File: src/rtl/bin_to_gray_pkg.sv
// ---------------------------------------------------------------------------
// bin_to_gray_pkg
//
// Purpose:
//   Shared definitions for the binary-to-Gray converter slice:
//     - GRAY_WIDTH_DEFAULT : default operand width of bin_to_gray.
//     - GRAY_MAX_WIDTH     : widest operand the helper functions handle.
//     - gray_word_t        : fixed-width carrier type for the helpers.
//     - bin2gray / gray2bin: pure reference conversions.
//
// Ports: none (package).
//
// Narrower operands are zero-extended into gray_word_t by the caller.
// Both conversions are insensitive to leading zeros, so the low WIDTH bits
// of the result are the WIDTH-bit answer.
// ---------------------------------------------------------------------------
package bin_to_gray_pkg;

    localparam int GRAY_WIDTH_DEFAULT = 4;
    localparam int GRAY_MAX_WIDTH     = 64;

    typedef logic [GRAY_MAX_WIDTH-1:0] gray_word_t;

    // Reflected Gray code: each bit is the XOR of itself and its upper
    // neighbour; the MSB passes straight through because the shift
    // brings in a zero.
    function automatic gray_word_t bin2gray(input gray_word_t b);
        return b ^ (b >> 1);
    endfunction

    // Inverse mapping: a running XOR from the MSB downwards.
    function automatic gray_word_t gray2bin(input gray_word_t g);
        gray_word_t b;
        b = '0;
        b[GRAY_MAX_WIDTH-1] = g[GRAY_MAX_WIDTH-1];
        for (int i = GRAY_MAX_WIDTH - 2; i >= 0; i--) begin
            b[i] = b[i+1] ^ g[i];
        end
        return b;
    endfunction

endpackage

File: src/rtl/gray_to_bin.sv
// ---------------------------------------------------------------------------
// gray_to_bin
//
// Purpose:
//   Purely combinational Gray-to-binary decoder. Used by bin_to_gray's
//   round-trip checker to decode the registered Gray output.
//
// Parameters:
//   WIDTH : operand width, minimum 1.
//
// Ports:
//   G : input  [WIDTH-1:0]  Gray-coded word.
//   B : output [WIDTH-1:0]  decoded binary word.
// ---------------------------------------------------------------------------
module gray_to_bin
    import bin_to_gray_pkg::*;
#(
    parameter int WIDTH = GRAY_WIDTH_DEFAULT
) (
    input  logic [WIDTH-1:0] G,
    output logic [WIDTH-1:0] B
);

    // Each binary bit is the parity of all Gray bits at or above it, built
    // as a ripple from the MSB. For WIDTH = 1 the loop is empty and B = G.
    always_comb begin
        B = '0;
        B[WIDTH-1] = G[WIDTH-1];
        for (int i = WIDTH - 2; i >= 0; i--) begin
            B[i] = B[i+1] ^ G[i];
        end
    end

endmodule

File: src/rtl/bin_to_gray.sv
// ---------------------------------------------------------------------------
// bin_to_gray
//
// Purpose:
//   Registered WIDTH-bit binary to reflected-Gray converter. An accepted
//   input (in_valid high) appears as Gray code on G one clock later with a
//   one-cycle out_valid pulse. G holds its value while in_valid is low.
//
// Parameters:
//   WIDTH : operand width, default GRAY_WIDTH_DEFAULT, range 1..GRAY_MAX_WIDTH.
//
// Ports:
//   clk       : input         clock, all state on rising edge.
//   rst       : input         synchronous active-high reset (beats in_valid).
//   in_valid  : input         qualifies B.
//   B         : input  [W]    binary operand.
//   out_valid : output        one-cycle pulse per accepted input.
//   G         : output [W]    registered Gray code of last accepted B.
//   err       : output        sticky round-trip mismatch flag.
//
// Configuration:
//   BIN_TO_GRAY_ROUNDTRIP_EN : when defined, a copy of the accepted B is
//   registered next to G, G is decoded back through gray_to_bin, and any
//   disagreement while out_valid is high sets err on the following edge.
//   err then stays high until rst. When undefined, err is tied low and no
//   checker logic exists.
//
// All outputs come straight from flops; there is no input-to-output
// combinational path.
// ---------------------------------------------------------------------------
module bin_to_gray
    import bin_to_gray_pkg::*;
#(
    parameter int WIDTH = GRAY_WIDTH_DEFAULT
) (
    input  logic             clk,
    input  logic             rst,
    input  logic             in_valid,
    input  logic [WIDTH-1:0] B,
    output logic             out_valid,
    output logic [WIDTH-1:0] G,
    output logic             err
);

    logic [WIDTH-1:0] gray_next;
    logic [WIDTH-1:0] g_q;
    logic             out_valid_q;

    // The package helper works on the widest word; zero-extending B and
    // truncating back is exact because leading zeros stay zero in Gray code.
    assign gray_next = WIDTH'(bin2gray(gray_word_t'(B)));

    // Output register and valid pipeline. Reset wins over a coincident
    // in_valid, so that input is simply dropped.
    always_ff @(posedge clk) begin
        if (rst) begin
            g_q         <= '0;
            out_valid_q <= 1'b0;
        end else begin
            out_valid_q <= in_valid;
            if (in_valid) begin
                g_q <= gray_next;
            end
        end
    end

    assign G         = g_q;
    assign out_valid = out_valid_q;

`ifdef BIN_TO_GRAY_ROUNDTRIP_EN

    logic [WIDTH-1:0] b_q;
    logic [WIDTH-1:0] decoded_b;
    logic             mismatch;
    logic             err_q;

    // Shadow copy of the accepted operand, captured on the same edge as G
    // so the two always describe the same transaction.
    always_ff @(posedge clk) begin
        if (rst) begin
            b_q <= '0;
        end else if (in_valid) begin
            b_q <= B;
        end
    end

    gray_to_bin #(
        .WIDTH(WIDTH)
    ) u_decode (
        .G(g_q),
        .B(decoded_b)
    );

    // Only compare while the output is live; otherwise G and b_q are
    // merely holding and have already been checked.
    assign mismatch = out_valid_q && (decoded_b != b_q);

    // Sticky error: once set, only rst clears it.
    always_ff @(posedge clk) begin
        if (rst) begin
            err_q <= 1'b0;
        end else if (mismatch) begin
            err_q <= 1'b1;
        end
    end

    assign err = err_q;

`else

    assign err = 1'b0;

`endif

endmodule

File: config.mk
export PLATFORM = asap7
export DESIGN_NAME = bin_to_gray
export DESIGN_NICKNAME = d
export VERILOG_FILES = /design/src/rtl/bin_to_gray_pkg.sv /design/src/rtl/gray_to_bin.sv /design/src/rtl/bin_to_gray.sv
export SDC_FILE = /design/constraint.sdc
export NUM_CORES = 1
export LEC_CHECK = 0
export BUFFER_PORTS_ARGS = -buffer_cell BUFx4_ASAP7_75t_R
export CAP_MARGIN = 40
export CORE_AREA = 1.5 1.5 5.6 5.8
export CORNER = BC
export DETAILED_ROUTE_END_ITERATION = 8
export DIE_AREA = 0 0 7.1 7.3
export HOLD_SLACK_MARGIN = 5.0
export PLACE_DENSITY_LB_ADDON = 0.12
export SLEW_MARGIN = 5
export SYNTH_ARGS = -nofsm -noshare
export SYNTH_HDL_FRONTEND = slang
export SYNTH_SLANG_ARGS = --single-unit
File: constraint.sdc
# times in ps, capacitances in fF
create_clock -name clk -period 210 [get_ports clk]
set_clock_uncertainty 15 [all_clocks]
set_input_delay 42 -clock clk [delete_from_list [all_inputs] [get_ports clk]]
set_output_delay 42 -clock clk [all_outputs]
set_load 1 [all_outputs]
==> results of run 1 <==
## worst min path at each step
| stage | end | slack (ps) | depth (start not counted) |
|---|---|---|---|
| global route | out_valid | 24 | 2 |
| floorplan | out_valid | 30 | 1 |
| detailed placement | G[3] | 41 | 2 |
| finish | out_valid | 25 | 2 |
| CTS | out_valid | 24 | 2 |
| global placement | G[3] | 42 | 2 |
## metrics by stage
stage	total power [mW]	area, um2
after detailed placement	0.0633	5.28
after floorplan	0.0531	3.35
final	0.102	5.57
after global routing	0.105	5.57
after CTS	0.103	5.57
after global placement	0.0633	5.28
## worst max-delay path, stage by stage (launching register included)
cell and delay (ps):
DFFHQNx1_ASAP7_75t_R 40, INVx1_ASAP7_75t_R 7, BUFx4_ASAP7_75t_R 18
## cells in the mapped netlist
| cell | count |
|---|---|
| DFFHQNx1_ASAP7_75t_R | 5 |
| INVx1_ASAP7_75t_R | 3 |
| XOR2x2_ASAP7_75t_R | 3 |
| INVx2_ASAP7_75t_R | 3 |
| BUFx2_ASAP7_75t_R | 1 |
| OA21x2_ASAP7_75t_R | 6 |
| OA211x2_ASAP7_75t_R | 1 |
| AND2x2_ASAP7_75t_R | 1 |
| TIELOx1_ASAP7_75t_R | 1 |
| INVx4_ASAP7_75t_R | 1 |
| NAND2x1_ASAP7_75t_R | 1 |
## routing by layer
metal / up-vias / global-route usage [%] / wire (um)
M1: 103 / - / -
M2: 120 / 2.66 / 24
M3: 20 / 2.77 / 23
M4: 7 / 3.16 / 11
M5: 0 / 0.933 / 5
M6: 0 / 0 / 0
M7: - / 0 / 0
## registers in the layout, indices dropped and copies added, names as in the netlist
signal	flops
G	4
out_valid	1
## cell families after synthesis
group                     synth area share (%)
and+or+nand+nor                           5.22
buffers and inverters                     13.9
xor gates and xnor gates                  14.3
DFF                                       43.5
other                                     1.30
AOI/OAI and AO/OA                         21.7
## layout by cell type, fill, tap and decap left out
| cell type | n |
|---|---|
| INVx4_ASAP7_75t_R | 1 |
| INVx2_ASAP7_75t_R | 3 |
| BUFx4_ASAP7_75t_R | 11 |
| XOR2x2_ASAP7_75t_R | 3 |
| DFFHQNx1_ASAP7_75t_R | 5 |
| BUFx2_ASAP7_75t_R | 4 |
| OA211x2_ASAP7_75t_R | 1 |
| NAND2x1_ASAP7_75t_R | 1 |
| INVx1_ASAP7_75t_R | 3 |
| AND2x2_ASAP7_75t_R | 1 |
| OA21x2_ASAP7_75t_R | 6 |
| TIELOx1_ASAP7_75t_R | 1 |
## area by class of cell
type                       count  area, um2
clock buffer                   4      0.292
fill                          97       10.8
inverter                       7      0.394
multi-input combinational     12       1.39
sequential                     5       1.46
tap                           30      0.875
tie                            1     0.0437
timing repair buffer          11       1.12
## power groups by stage
stage / sequential (mW) / combinational (mW) / clock, mW
final: 0.0402 / 0.0221 / 0.0397
after global routing: 0.0403 / 0.0230 / 0.0421
after CTS: 0.0402 / 0.0224 / 0.0404
after detailed placement: 0.0410 / 0.0223 / 0
after global placement: 0.0410 / 0.0223 / 0
after floorplan: 0.0409 / 0.0122 / 0
==> summary.log, run 1 <==
qor: layout.final-instance-count-excl-fill 70
qor: synthesis.synthDominantCellAreaShare 43.5%
qor: synthesis.synthesized_netlist_net_count 33
qor: synthesis.yosys_register_bits 5
qor: power_and_ir_drop.internal_power 0.0787 mW
qor: detailed_routing.dr.pass1.iters 1
qor: power_and_ir_drop.pwr-share-seq 39.4%
qor: critical_path.startpoint_types flop
qor: cts.clkSinkCount 5
qor: synthesis.seq_area_frac_synth 43.5%
qor: sta.highest_clock_rate 6.74 GHz
qor: synthesis.synthesis.yosys.warnings 1
qor: placement.pre_cts_ws 75.6 ps
qor: critical_path.crit_path_end G[3]
qor: sta.post-route-worst-setup-slack 61.5 ps
qor: synthesis.synthTopCellsByArea DFFHQNx1_ASAP7_75t_R (43%), OA21x2_ASAP7_75t_R (18%), XOR2x2_ASAP7_75t_R (14%), INVx2_ASAP7_75t_R (5.2%), INVx1_ASAP7_75t_R (3.9%)
qor: critical_path.setup.worst_path.end_class primary output
qor: placement.dp.cells 66
qor: cts.cts_max_path_buffers 2
qor: cts.cts_made_buffers 3
qor: cts.clkTransAtPathRegs 9 ps
qor: layout.utilization 34.0%
qor: cts.cts_htree_levels 1
qor: floorplanning.die-height 7.30 um
qor: layout.antenna_cells 0
qor: sta.finalCritPeriodShare 70.7%
qor: synthesis.yosysUniqueCellTypes 11
qor: cts.cts.repair.resized 0
qor: floorplanning.horizontal_die_dimension 7.10 um
qor: placement.detailed_place_hpwl 57 um
qor: critical_path.crit_required 153 ps
qor: critical_path.r2r_start G[1]
qor: global_routing.grt_pass1_vias 246
qor: critical_path.worst-path-max-fanout 2
qor: synthesis.syn_avg_cell_area 0.129 um2
qor: floorplanning.initial_core_util 20.4%
qor: global_routing.grt_first_pass_wirelength 106 um
qor: power_and_ir_drop.power.switching 0.0233 mW
qor: layout.fin_nets 48
qor: cts.tritoncts built
qor: power_and_ir_drop.netSwitchingFraction 22.8%
qor: critical_path.worst_r2r_endpoint G[1]
qor: sta.finalSetupViolCount 0
qor: floorplanning.die_area 51.8 um2
qor: sta.timing.final.max_slew_violations 0
qor: synthesis.post_synthesis_cell_area 3.35 um2
qor: worst_hold_path.hp-class in -> reg
qor: cts.clkLatencyLatePin 26 ps
qor: power_and_ir_drop.total_leakage_power 3.12 nW
qor: sta.worst_slew_pin_slew 23.0 ps
qor: critical_path.crit_arrival 91 ps
qor: detailed_routing.vias_per_cell 3.57
qor: sta.final_layout_setup_total_negative_slack 0 ps
qor: outcome.outcome complete, no violations
qor: job.reported_max_cap_violation_count 0
qor: global_routing.total_global_routing_track_utilization 1.87%
qor: cts.cts_setup_buffers 0
qor: power_and_ir_drop.powerDensity 18300 mW/mm2
qor: detailed_routing.drt-total-wl 65 um
qor: floorplanning.ioPinCount 13
qor: critical_path.startpoint G[3]
qor: global_routing.grt_overflow_total 0
qor: layout.area_delta_synth_final 66.1%
qor: sta.post-route-min-period 148 ps
qor: critical_path.rr_worst_depth 3
qor: detailed_routing.iteration_0_drc_count_of_the_detailed_router 0
qor: global_routing.grt_max_degree 6
qor: sta.rsz_0062_raised_after_global_routing false
qor: detailed_routing.detailroute.via_count 250
qor: floorplanning.core_region_area 16.4 um2
qor: detailed_routing.route.detailed.drc 0
qor: sta.worst_slew_margin_rel 92.8%
qor: critical_path.rrSetupSlack 111 ps
qor: detailed_routing.detail_route.wl_per_cell 0.929 um
qor: power_and_ir_drop.pwr-share-comb 21.7%
qor: sta.timing.final.hold_violations 0
qor: cts.cts_hold_repair.buffers 0
qor: synthesis.synthesis.instances 26
qor: detailed_routing.final_antenna_net_count 0
qor: floorplanning.core.rowCount 15
qor: placement.numPortBuffers 11
qor: layout.fraction_of_final_layout_cells_sized_beyond_drive_strength_1 75.0%
qor: synthesis.synth_top_area_cell DFFHQNx1_ASAP7_75t_R
qor: power_and_ir_drop.clkPwrFrac 38.9%
qor: critical_path.worstSetupPathType reg -> out
qor: worst_hold_path.hold_crit_start in_valid
qor: power_and_ir_drop.worst_ir_drop_vdd 0.00336 V
qor: placement.gpl.final_weighted_congestion 0.457
qor: sta.hold_ws 24.5 ps
qor: cts.cts-root-buf BUFx2_ASAP7_75t_R
Power figures use the tool's default switching activity.
==> inputs of run 2 (changes only) <==
==> constraint.sdc (replaced) <==
# times in ps, capacitances in fF
create_clock -name clk -period 140 [get_ports clk]
set_clock_uncertainty 15 [all_clocks]
set_input_delay 28 -clock clk [delete_from_list [all_inputs] [get_ports clk]]
set_output_delay 28 -clock clk [all_outputs]
set_load 1 [all_outputs]
==> run 2 against run 1 <==
Register-to-register slack got worse by 69 ps. Final cell count unchanged. Hold slack got worse by 14 ps. Critical endpoint unchanged.
==> summary.log, run 2 (synthesis gave the netlist of run 1 again) <==
qor: outcome.outcome complete, no violations
qor: worst_hold_path.whs_path_depth 2
qor: floorplanning.initial_core_util 20.4%
qor: detailed_routing.detailroute.via_count 236
qor: placement.detailed_place_hpwl 54.7 um
qor: cts.cts_max_path_buffers 2
qor: layout.final_cell_mix BUFx4_ASAP7_75t_R (11), OA21x2_ASAP7_75t_R (6), DFFHQNx1_ASAP7_75t_R (5), BUFx2_ASAP7_75t_R (4)
qor: layout.fraction_of_final_layout_cells_sized_beyond_drive_strength_1 75.0%
qor: cts.cts_hold_repair.buffers 0
qor: critical_path.crit_required 97 ps
qor: sta.rsz_0062_raised_after_global_routing false
qor: detailed_routing.vias_per_cell 3.37
qor: floorplanning.horizontal_die_dimension 7.10 um
qor: power_and_ir_drop.total_power 0.154 mW
qor: global_routing.grt_pass1_vias 275
qor: global_routing.total_global_routing_track_utilization 1.83%
qor: critical_path.startpoint_types flop
qor: cts.clkSinkCount 5
qor: cts.clkTransAtPathRegs 10 ps
qor: global_routing.grt_max_degree 6
qor: global_routing.grt_overflow_total 0
qor: layout.largest_reg_flops 4
qor: layout.fin_nets 48
qor: floorplanning.die_area 51.8 um2
qor: cts.clkLatencyLatePin 26 ps
qor: floorplanning.core_region_area 16.4 um2
qor: cts.cts.repair.resized 0
qor: sta.finalCritPeriodShare 96.4%
qor: placement.gpl.final_weighted_congestion 0.459
qor: critical_path.worst_r2r_endpoint G[2]
qor: worst_hold_path.hold-path-endpoint out_valid
qor: critical_path.rrSetupSlack 42 ps
qor: cts.cts_htree_levels 1
qor: sta.post-route-min-period 135 ps
qor: job.reported_max_cap_violation_count 0
qor: global_routing.grt_first_pass_wirelength 110 um
qor: layout.layout.cells.most_common BUFx4_ASAP7_75t_R
qor: sta.finalSetupViolCount 0
qor: power_and_ir_drop.powerDensity 27700 mW/mm2
qor: worst_hold_path.hp-class in -> reg
qor: critical_path.cells_along_the_critical_path INVx1, BUFx4
qor: detailed_routing.detail_route.wl_per_cell 0.886 um
qor: floorplanning.die-height 7.30 um
qor: critical_path.r2r_start G[2]
qor: sta.highest_clock_rate 7.41 GHz
qor: detailed_routing.iteration_0_drc_count_of_the_detailed_router 1
qor: power_and_ir_drop.worst_ir_drop_vdd 0.00486 V
qor: critical_path.critPathMaxStageDelay 40 ps
qor: sta.final_layout_setup_total_negative_slack 0 ps
qor: sta.timing.final.hold_violations 0
qor: power_and_ir_drop.total_leakage_power 3.12 nW
qor: detailed_routing.final_antenna_net_count 0
qor: floorplanning.ioPinCount 13
qor: worst_hold_path.hold_crit_start in_valid
qor: layout.antenna_cells 0
qor: sta.worst_slew_pin_slew 23.2 ps
qor: critical_path.crit_arrival 92 ps
qor: sta.worst_slew_margin_rel 92.8%
qor: critical_path.worst-path-max-fanout 2
qor: sta.timing.final.max_slew_violations 0
qor: critical_path.rr_worst_depth 3
qor: critical_path.setup.worst_path.end_class primary output
qor: detailed_routing.dr.pass1.iters 2
qor: cts.tritoncts built
qor: cts.cts_made_buffers 3
qor: layout.area_delta_synth_final 66.1%
qor: cts.cts_setup_buffers 0
qor: detailed_routing.drt-total-wl 62 um
qor: floorplanning.core.rowCount 15
qor: critical_path.worstSetupPathType reg -> out
qor: critical_path.cpMaxStageDelayCell DFFHQNx1_ASAP7_75t_R
qor: placement.numPortBuffers 11
qor: detailed_routing.route.detailed.drc 0
qor: cts.cts-root-buf BUFx2_ASAP7_75t_R
run 2: metal layers:
metal | share of wire [%] | global-route usage (%) | wire length, um | vias to the layer above
M7 | 0 | 0 | 0 | -
M6 | 0 | 0 | 0 | 0
M5 | 3.2 | 1.19 | 2 | 0
M4 | 13 | 2.19 | 8 | 9
M3 | 40 | 2.71 | 25 | 15
M2 | 42 | 3.15 | 26 | 109
M1 | - | - | - | 103
run 2: worst max-delay path by stage:
stage	from	endpoint	depth (start not counted)
6_report	G[3]	G[3]	2
5_1_grt	G[3]	G[3]	2
4_1_cts	G[3]	G[3]	2
3_5_place_dp	rst	G[0]	4
3_3_place_gp	rst	G[2]	4
2_1_floorplan	G[2]	G[2]	3
run 2: report_power, final:
part / internal [mW] / switching (mW) / total (mW) / leakage, nW
logic: 0.0223 / 0.0107 / 0.0330 / 2.15
clock network: 0.0375 / 0.0234 / 0.0609 / 0.174
registers: 0.0582 / 0.00194 / 0.0601 / 0.800
run 2: layout make-up:
type / count / area (um2)
fillers: 90 / 10.8
well taps: 30 / 0.875
flip-flops and latches: 5 / 1.46
clock buffers: 4 / 0.292
inverters: 7 / 0.394
tie cells: 1 / 0.0437
multi-input cells: 12 / 1.39
repair buffers: 11 / 1.12
run 2: metrics by stage:
stage / worst slack (ps) / instance area [um2] / utilization [%] / cells / hold slack [ps]
floorplan: 37.7 / 3.35 / - / 26 / 16.0
global placement: 19.7 / 5.28 / 32.2 / 66 / 38.8
detailed placement: 19.3 / 5.28 / 32.2 / 66 / 39.1
CTS: 4.65 / 5.57 / 34.0 / 70 / 10.4
global route: 2.54 / 5.57 / 34.0 / 70 / 10.1
finish: 5.10 / 5.57 / 34.0 / 70 / 10.4
run 2: worst max-delay path, delay by kind of cell, from the launching register on:
kind | cells | cell delay (ps)
buf+inv | 2 | 26
flops | 1 | 40
==> inputs of run 3 (changes only) <==
--- a/config.mk
+++ b/config.mk
@@ -11,7 +11,6 @@
 export CORNER = BC
 export DETAILED_ROUTE_END_ITERATION = 8
 export DIE_AREA = 0 0 7.1 7.3
-export HOLD_SLACK_MARGIN = 5.0
 export PLACE_DENSITY_LB_ADDON = 0.12
 export SLEW_MARGIN = 5
 export SYNTH_ARGS = -nofsm -noshare
==> constraint.sdc (replaced) <==
# times in ps, capacitances in fF
create_clock -name clk -period 160 [get_ports clk]
set_clock_uncertainty 15 [all_clocks]
set_input_delay 32 -clock clk [delete_from_list [all_inputs] [get_ports clk]]
set_output_delay 32 -clock clk [all_outputs]
set_load 1 [all_outputs]
==> run 3 against run 2 <==
First-iteration DRC count increased by 100%. Die area unchanged. Total power fell by 13%. Register-to-register slack improved by 20 ps. Routed wire length did not move. Combinational power shrank 12%. Global-route usage about the same. Final cell count stayed put. Hold slack gained 4.0 ps. Via count is 3.0% lower. Sequential cell count unchanged. Non-clock buffer count did not move.
==> summary.log, run 3 (synthesis gave the netlist of run 1 again) <==
qor: sta.finalSetupViolCount 0
qor: global_routing.total_global_routing_track_utilization 1.84%
qor: worst_hold_path.hold_crit_start in_valid
qor: detailed_routing.route.detailed.drc 0
qor: cts.cts_hold_repair.buffers 0
qor: detailed_routing.detail_route.wl_per_cell 0.886 um
qor: layout.fraction_of_final_layout_cells_sized_beyond_drive_strength_1 75.0%
qor: sta.post-route-worst-setup-slack 21.2 ps
qor: layout.multi_input_comb_area 1.39 um2
qor: cts.cts_max_path_buffers 2
qor: worst_hold_path.whs_path_depth 2
qor: critical_path.rrSetupSlack 63 ps
qor: critical_path.crit_required 113 ps
qor: placement.detailed_place.area 5.28 um2
qor: layout.largest_reg_flops 4
qor: detailed_routing.final_antenna_net_count 0
qor: floorplanning.initial_core_util 20.4%
qor: critical_path.setup.worst_path.end_class primary output
qor: cts.cts_made_buffers 3
qor: global_routing.grt_pass1_vias 249
qor: detailed_routing.iteration_0_drc_count_of_the_detailed_router 2
qor: job.reported_max_cap_violation_count 0
qor: detailed_routing.detailroute.via_count 229
qor: placement.gpl.final_weighted_congestion 0.457
qor: outcome.outcome complete, no violations
qor: floorplanning.core_region_area 16.4 um2
qor: detailed_routing.drt-total-wl 62 um
qor: critical_path.worst_r2r_endpoint G[2]
qor: floorplanning.die-height 7.30 um
qor: sta.rsz_0062_raised_after_global_routing false
qor: power_and_ir_drop.total_leakage_power 3.12 nW
qor: detailed_routing.vias_per_cell 3.27
qor: layout.final_cell_mix BUFx4_ASAP7_75t_R (11), OA21x2_ASAP7_75t_R (6), DFFHQNx1_ASAP7_75t_R (5), BUFx2_ASAP7_75t_R (4)
qor: cts.clkLatencyLatePin 26 ps
qor: sta.worst_slew_margin_rel 92.8%
qor: placement.detailed_place_hpwl 54.3 um
qor: worst_hold_path.hold-path-endpoint out_valid
qor: sta.worst_slew_pin_slew 23.1 ps
qor: cts.cts_htree_levels 1
qor: layout.antenna_cells 0
qor: layout.fin_nets 48
qor: layout.finish.instance_area 5.57 um2
qor: global_routing.grt_overflow_total 0
qor: layout.area_delta_synth_final 66.1%
qor: cts.clkTransAtPathRegs 9 ps
qor: detailed_routing.dr.pass1.iters 2
qor: placement.pre_cts_ws 35.1 ps
qor: layout.ff_latch_area 1.46 um2
qor: sta.final_layout_setup_total_negative_slack 0 ps
qor: sta.timing.final.hold_violations 0
qor: cts.cts.repair.resized 0
qor: cts.cts-root-buf BUFx2_ASAP7_75t_R
qor: floorplanning.horizontal_die_dimension 7.10 um
qor: cts.clkSinkCount 5
qor: cts.tritoncts built
qor: layout.layout.cells.most_common BUFx4_ASAP7_75t_R
qor: global_routing.grt_first_pass_wirelength 107 um
qor: power_and_ir_drop.worst_ir_drop_vdd 0.00319 V
qor: critical_path.r2r_start G[2]
qor: cts.cts_setup_buffers 0
qor: sta.post-route-min-period 139 ps
qor: sta.hold_ws 14.4 ps
qor: sta.timing.final.max_slew_violations 0
qor: critical_path.startpoint_types flop
qor: critical_path.crit_arrival 92 ps
qor: floorplanning.die_area 51.8 um2
qor: layout.utilization 34.0%
qor: layout.layout.filler_cells 99
qor: power_and_ir_drop.powerDensity 24200 mW/mm2
qor: critical_path.worstSetupPathType reg -> out
qor: global_routing.grt_max_degree 6
qor: worst_hold_path.hp-class in -> reg
qor: critical_path.worst-path-max-fanout 2
qor: floorplanning.ioPinCount 13
qor: floorplanning.core.rowCount 15
qor: critical_path.rr_worst_depth 3
qor: placement.numPortBuffers 11
qor: sta.finalCritPeriodShare 86.7%
qor: sta.highest_clock_rate 7.21 GHz
-- run 3: cell counts in the layout (fill, tap and decap cells not counted) --
No cell type changed its count.
-- run 3: report_power, final --
group	switching [mW]	internal, mW	total, mW
combinational	0.00938	0.0195	0.0289
clock	0.0204	0.0328	0.0532
sequential	0.00170	0.0510	0.0527
-- run 3: metal layers --
metal,track usage [%],up-vias,wire (um)
M1,-,103,-
M6,0,0,0
M7,0,-,0
M4,1.95,7,7
M5,2.04,0,7
M2,3.01,104,25
M3,2.46,15,22
-- run 3: area by class of cell --
cell class / instances / share of cell area [%]
Clock buffer: 4 / 5.24
Tap cell: 30 / 15.7
Multi-Input combinational cell: 12 / 24.9
Tie cell: 1 / 0.785
Inverter: 7 / 7.07
Timing Repair Buffer: 11 / 20.2
Sequential cell: 5 / 26.2
-- run 3: through the flow --
step,std cells,total power [mW]
4_1_cts,70,0.137
3_3_place_gp,66,0.0830
5_1_grt,70,0.141
3_5_place_dp,66,0.0830
6_report,70,0.135
2_1_floorplan,26,0.0696
-- run 3: worst max-delay path by stage --
stage | start | end | slack [ps] | depth (start not counted)
3_5_place_dp | rst | G[1] | 35 | 4
3_3_place_gp | rst | G[2] | 35 | 4
2_1_floorplan | rst | G[0] | 56 | 3
4_1_cts | G[3] | G[3] | 20 | 2
6_report | G[3] | G[3] | 21 | 2
5_1_grt | G[3] | G[3] | 18 | 2
-- run 3: critical path: stages (launching register included) --
cell	delay, ps
DFFHQNx1_ASAP7_75t_R	40
INVx1_ASAP7_75t_R	7
BUFx4_ASAP7_75t_R	18
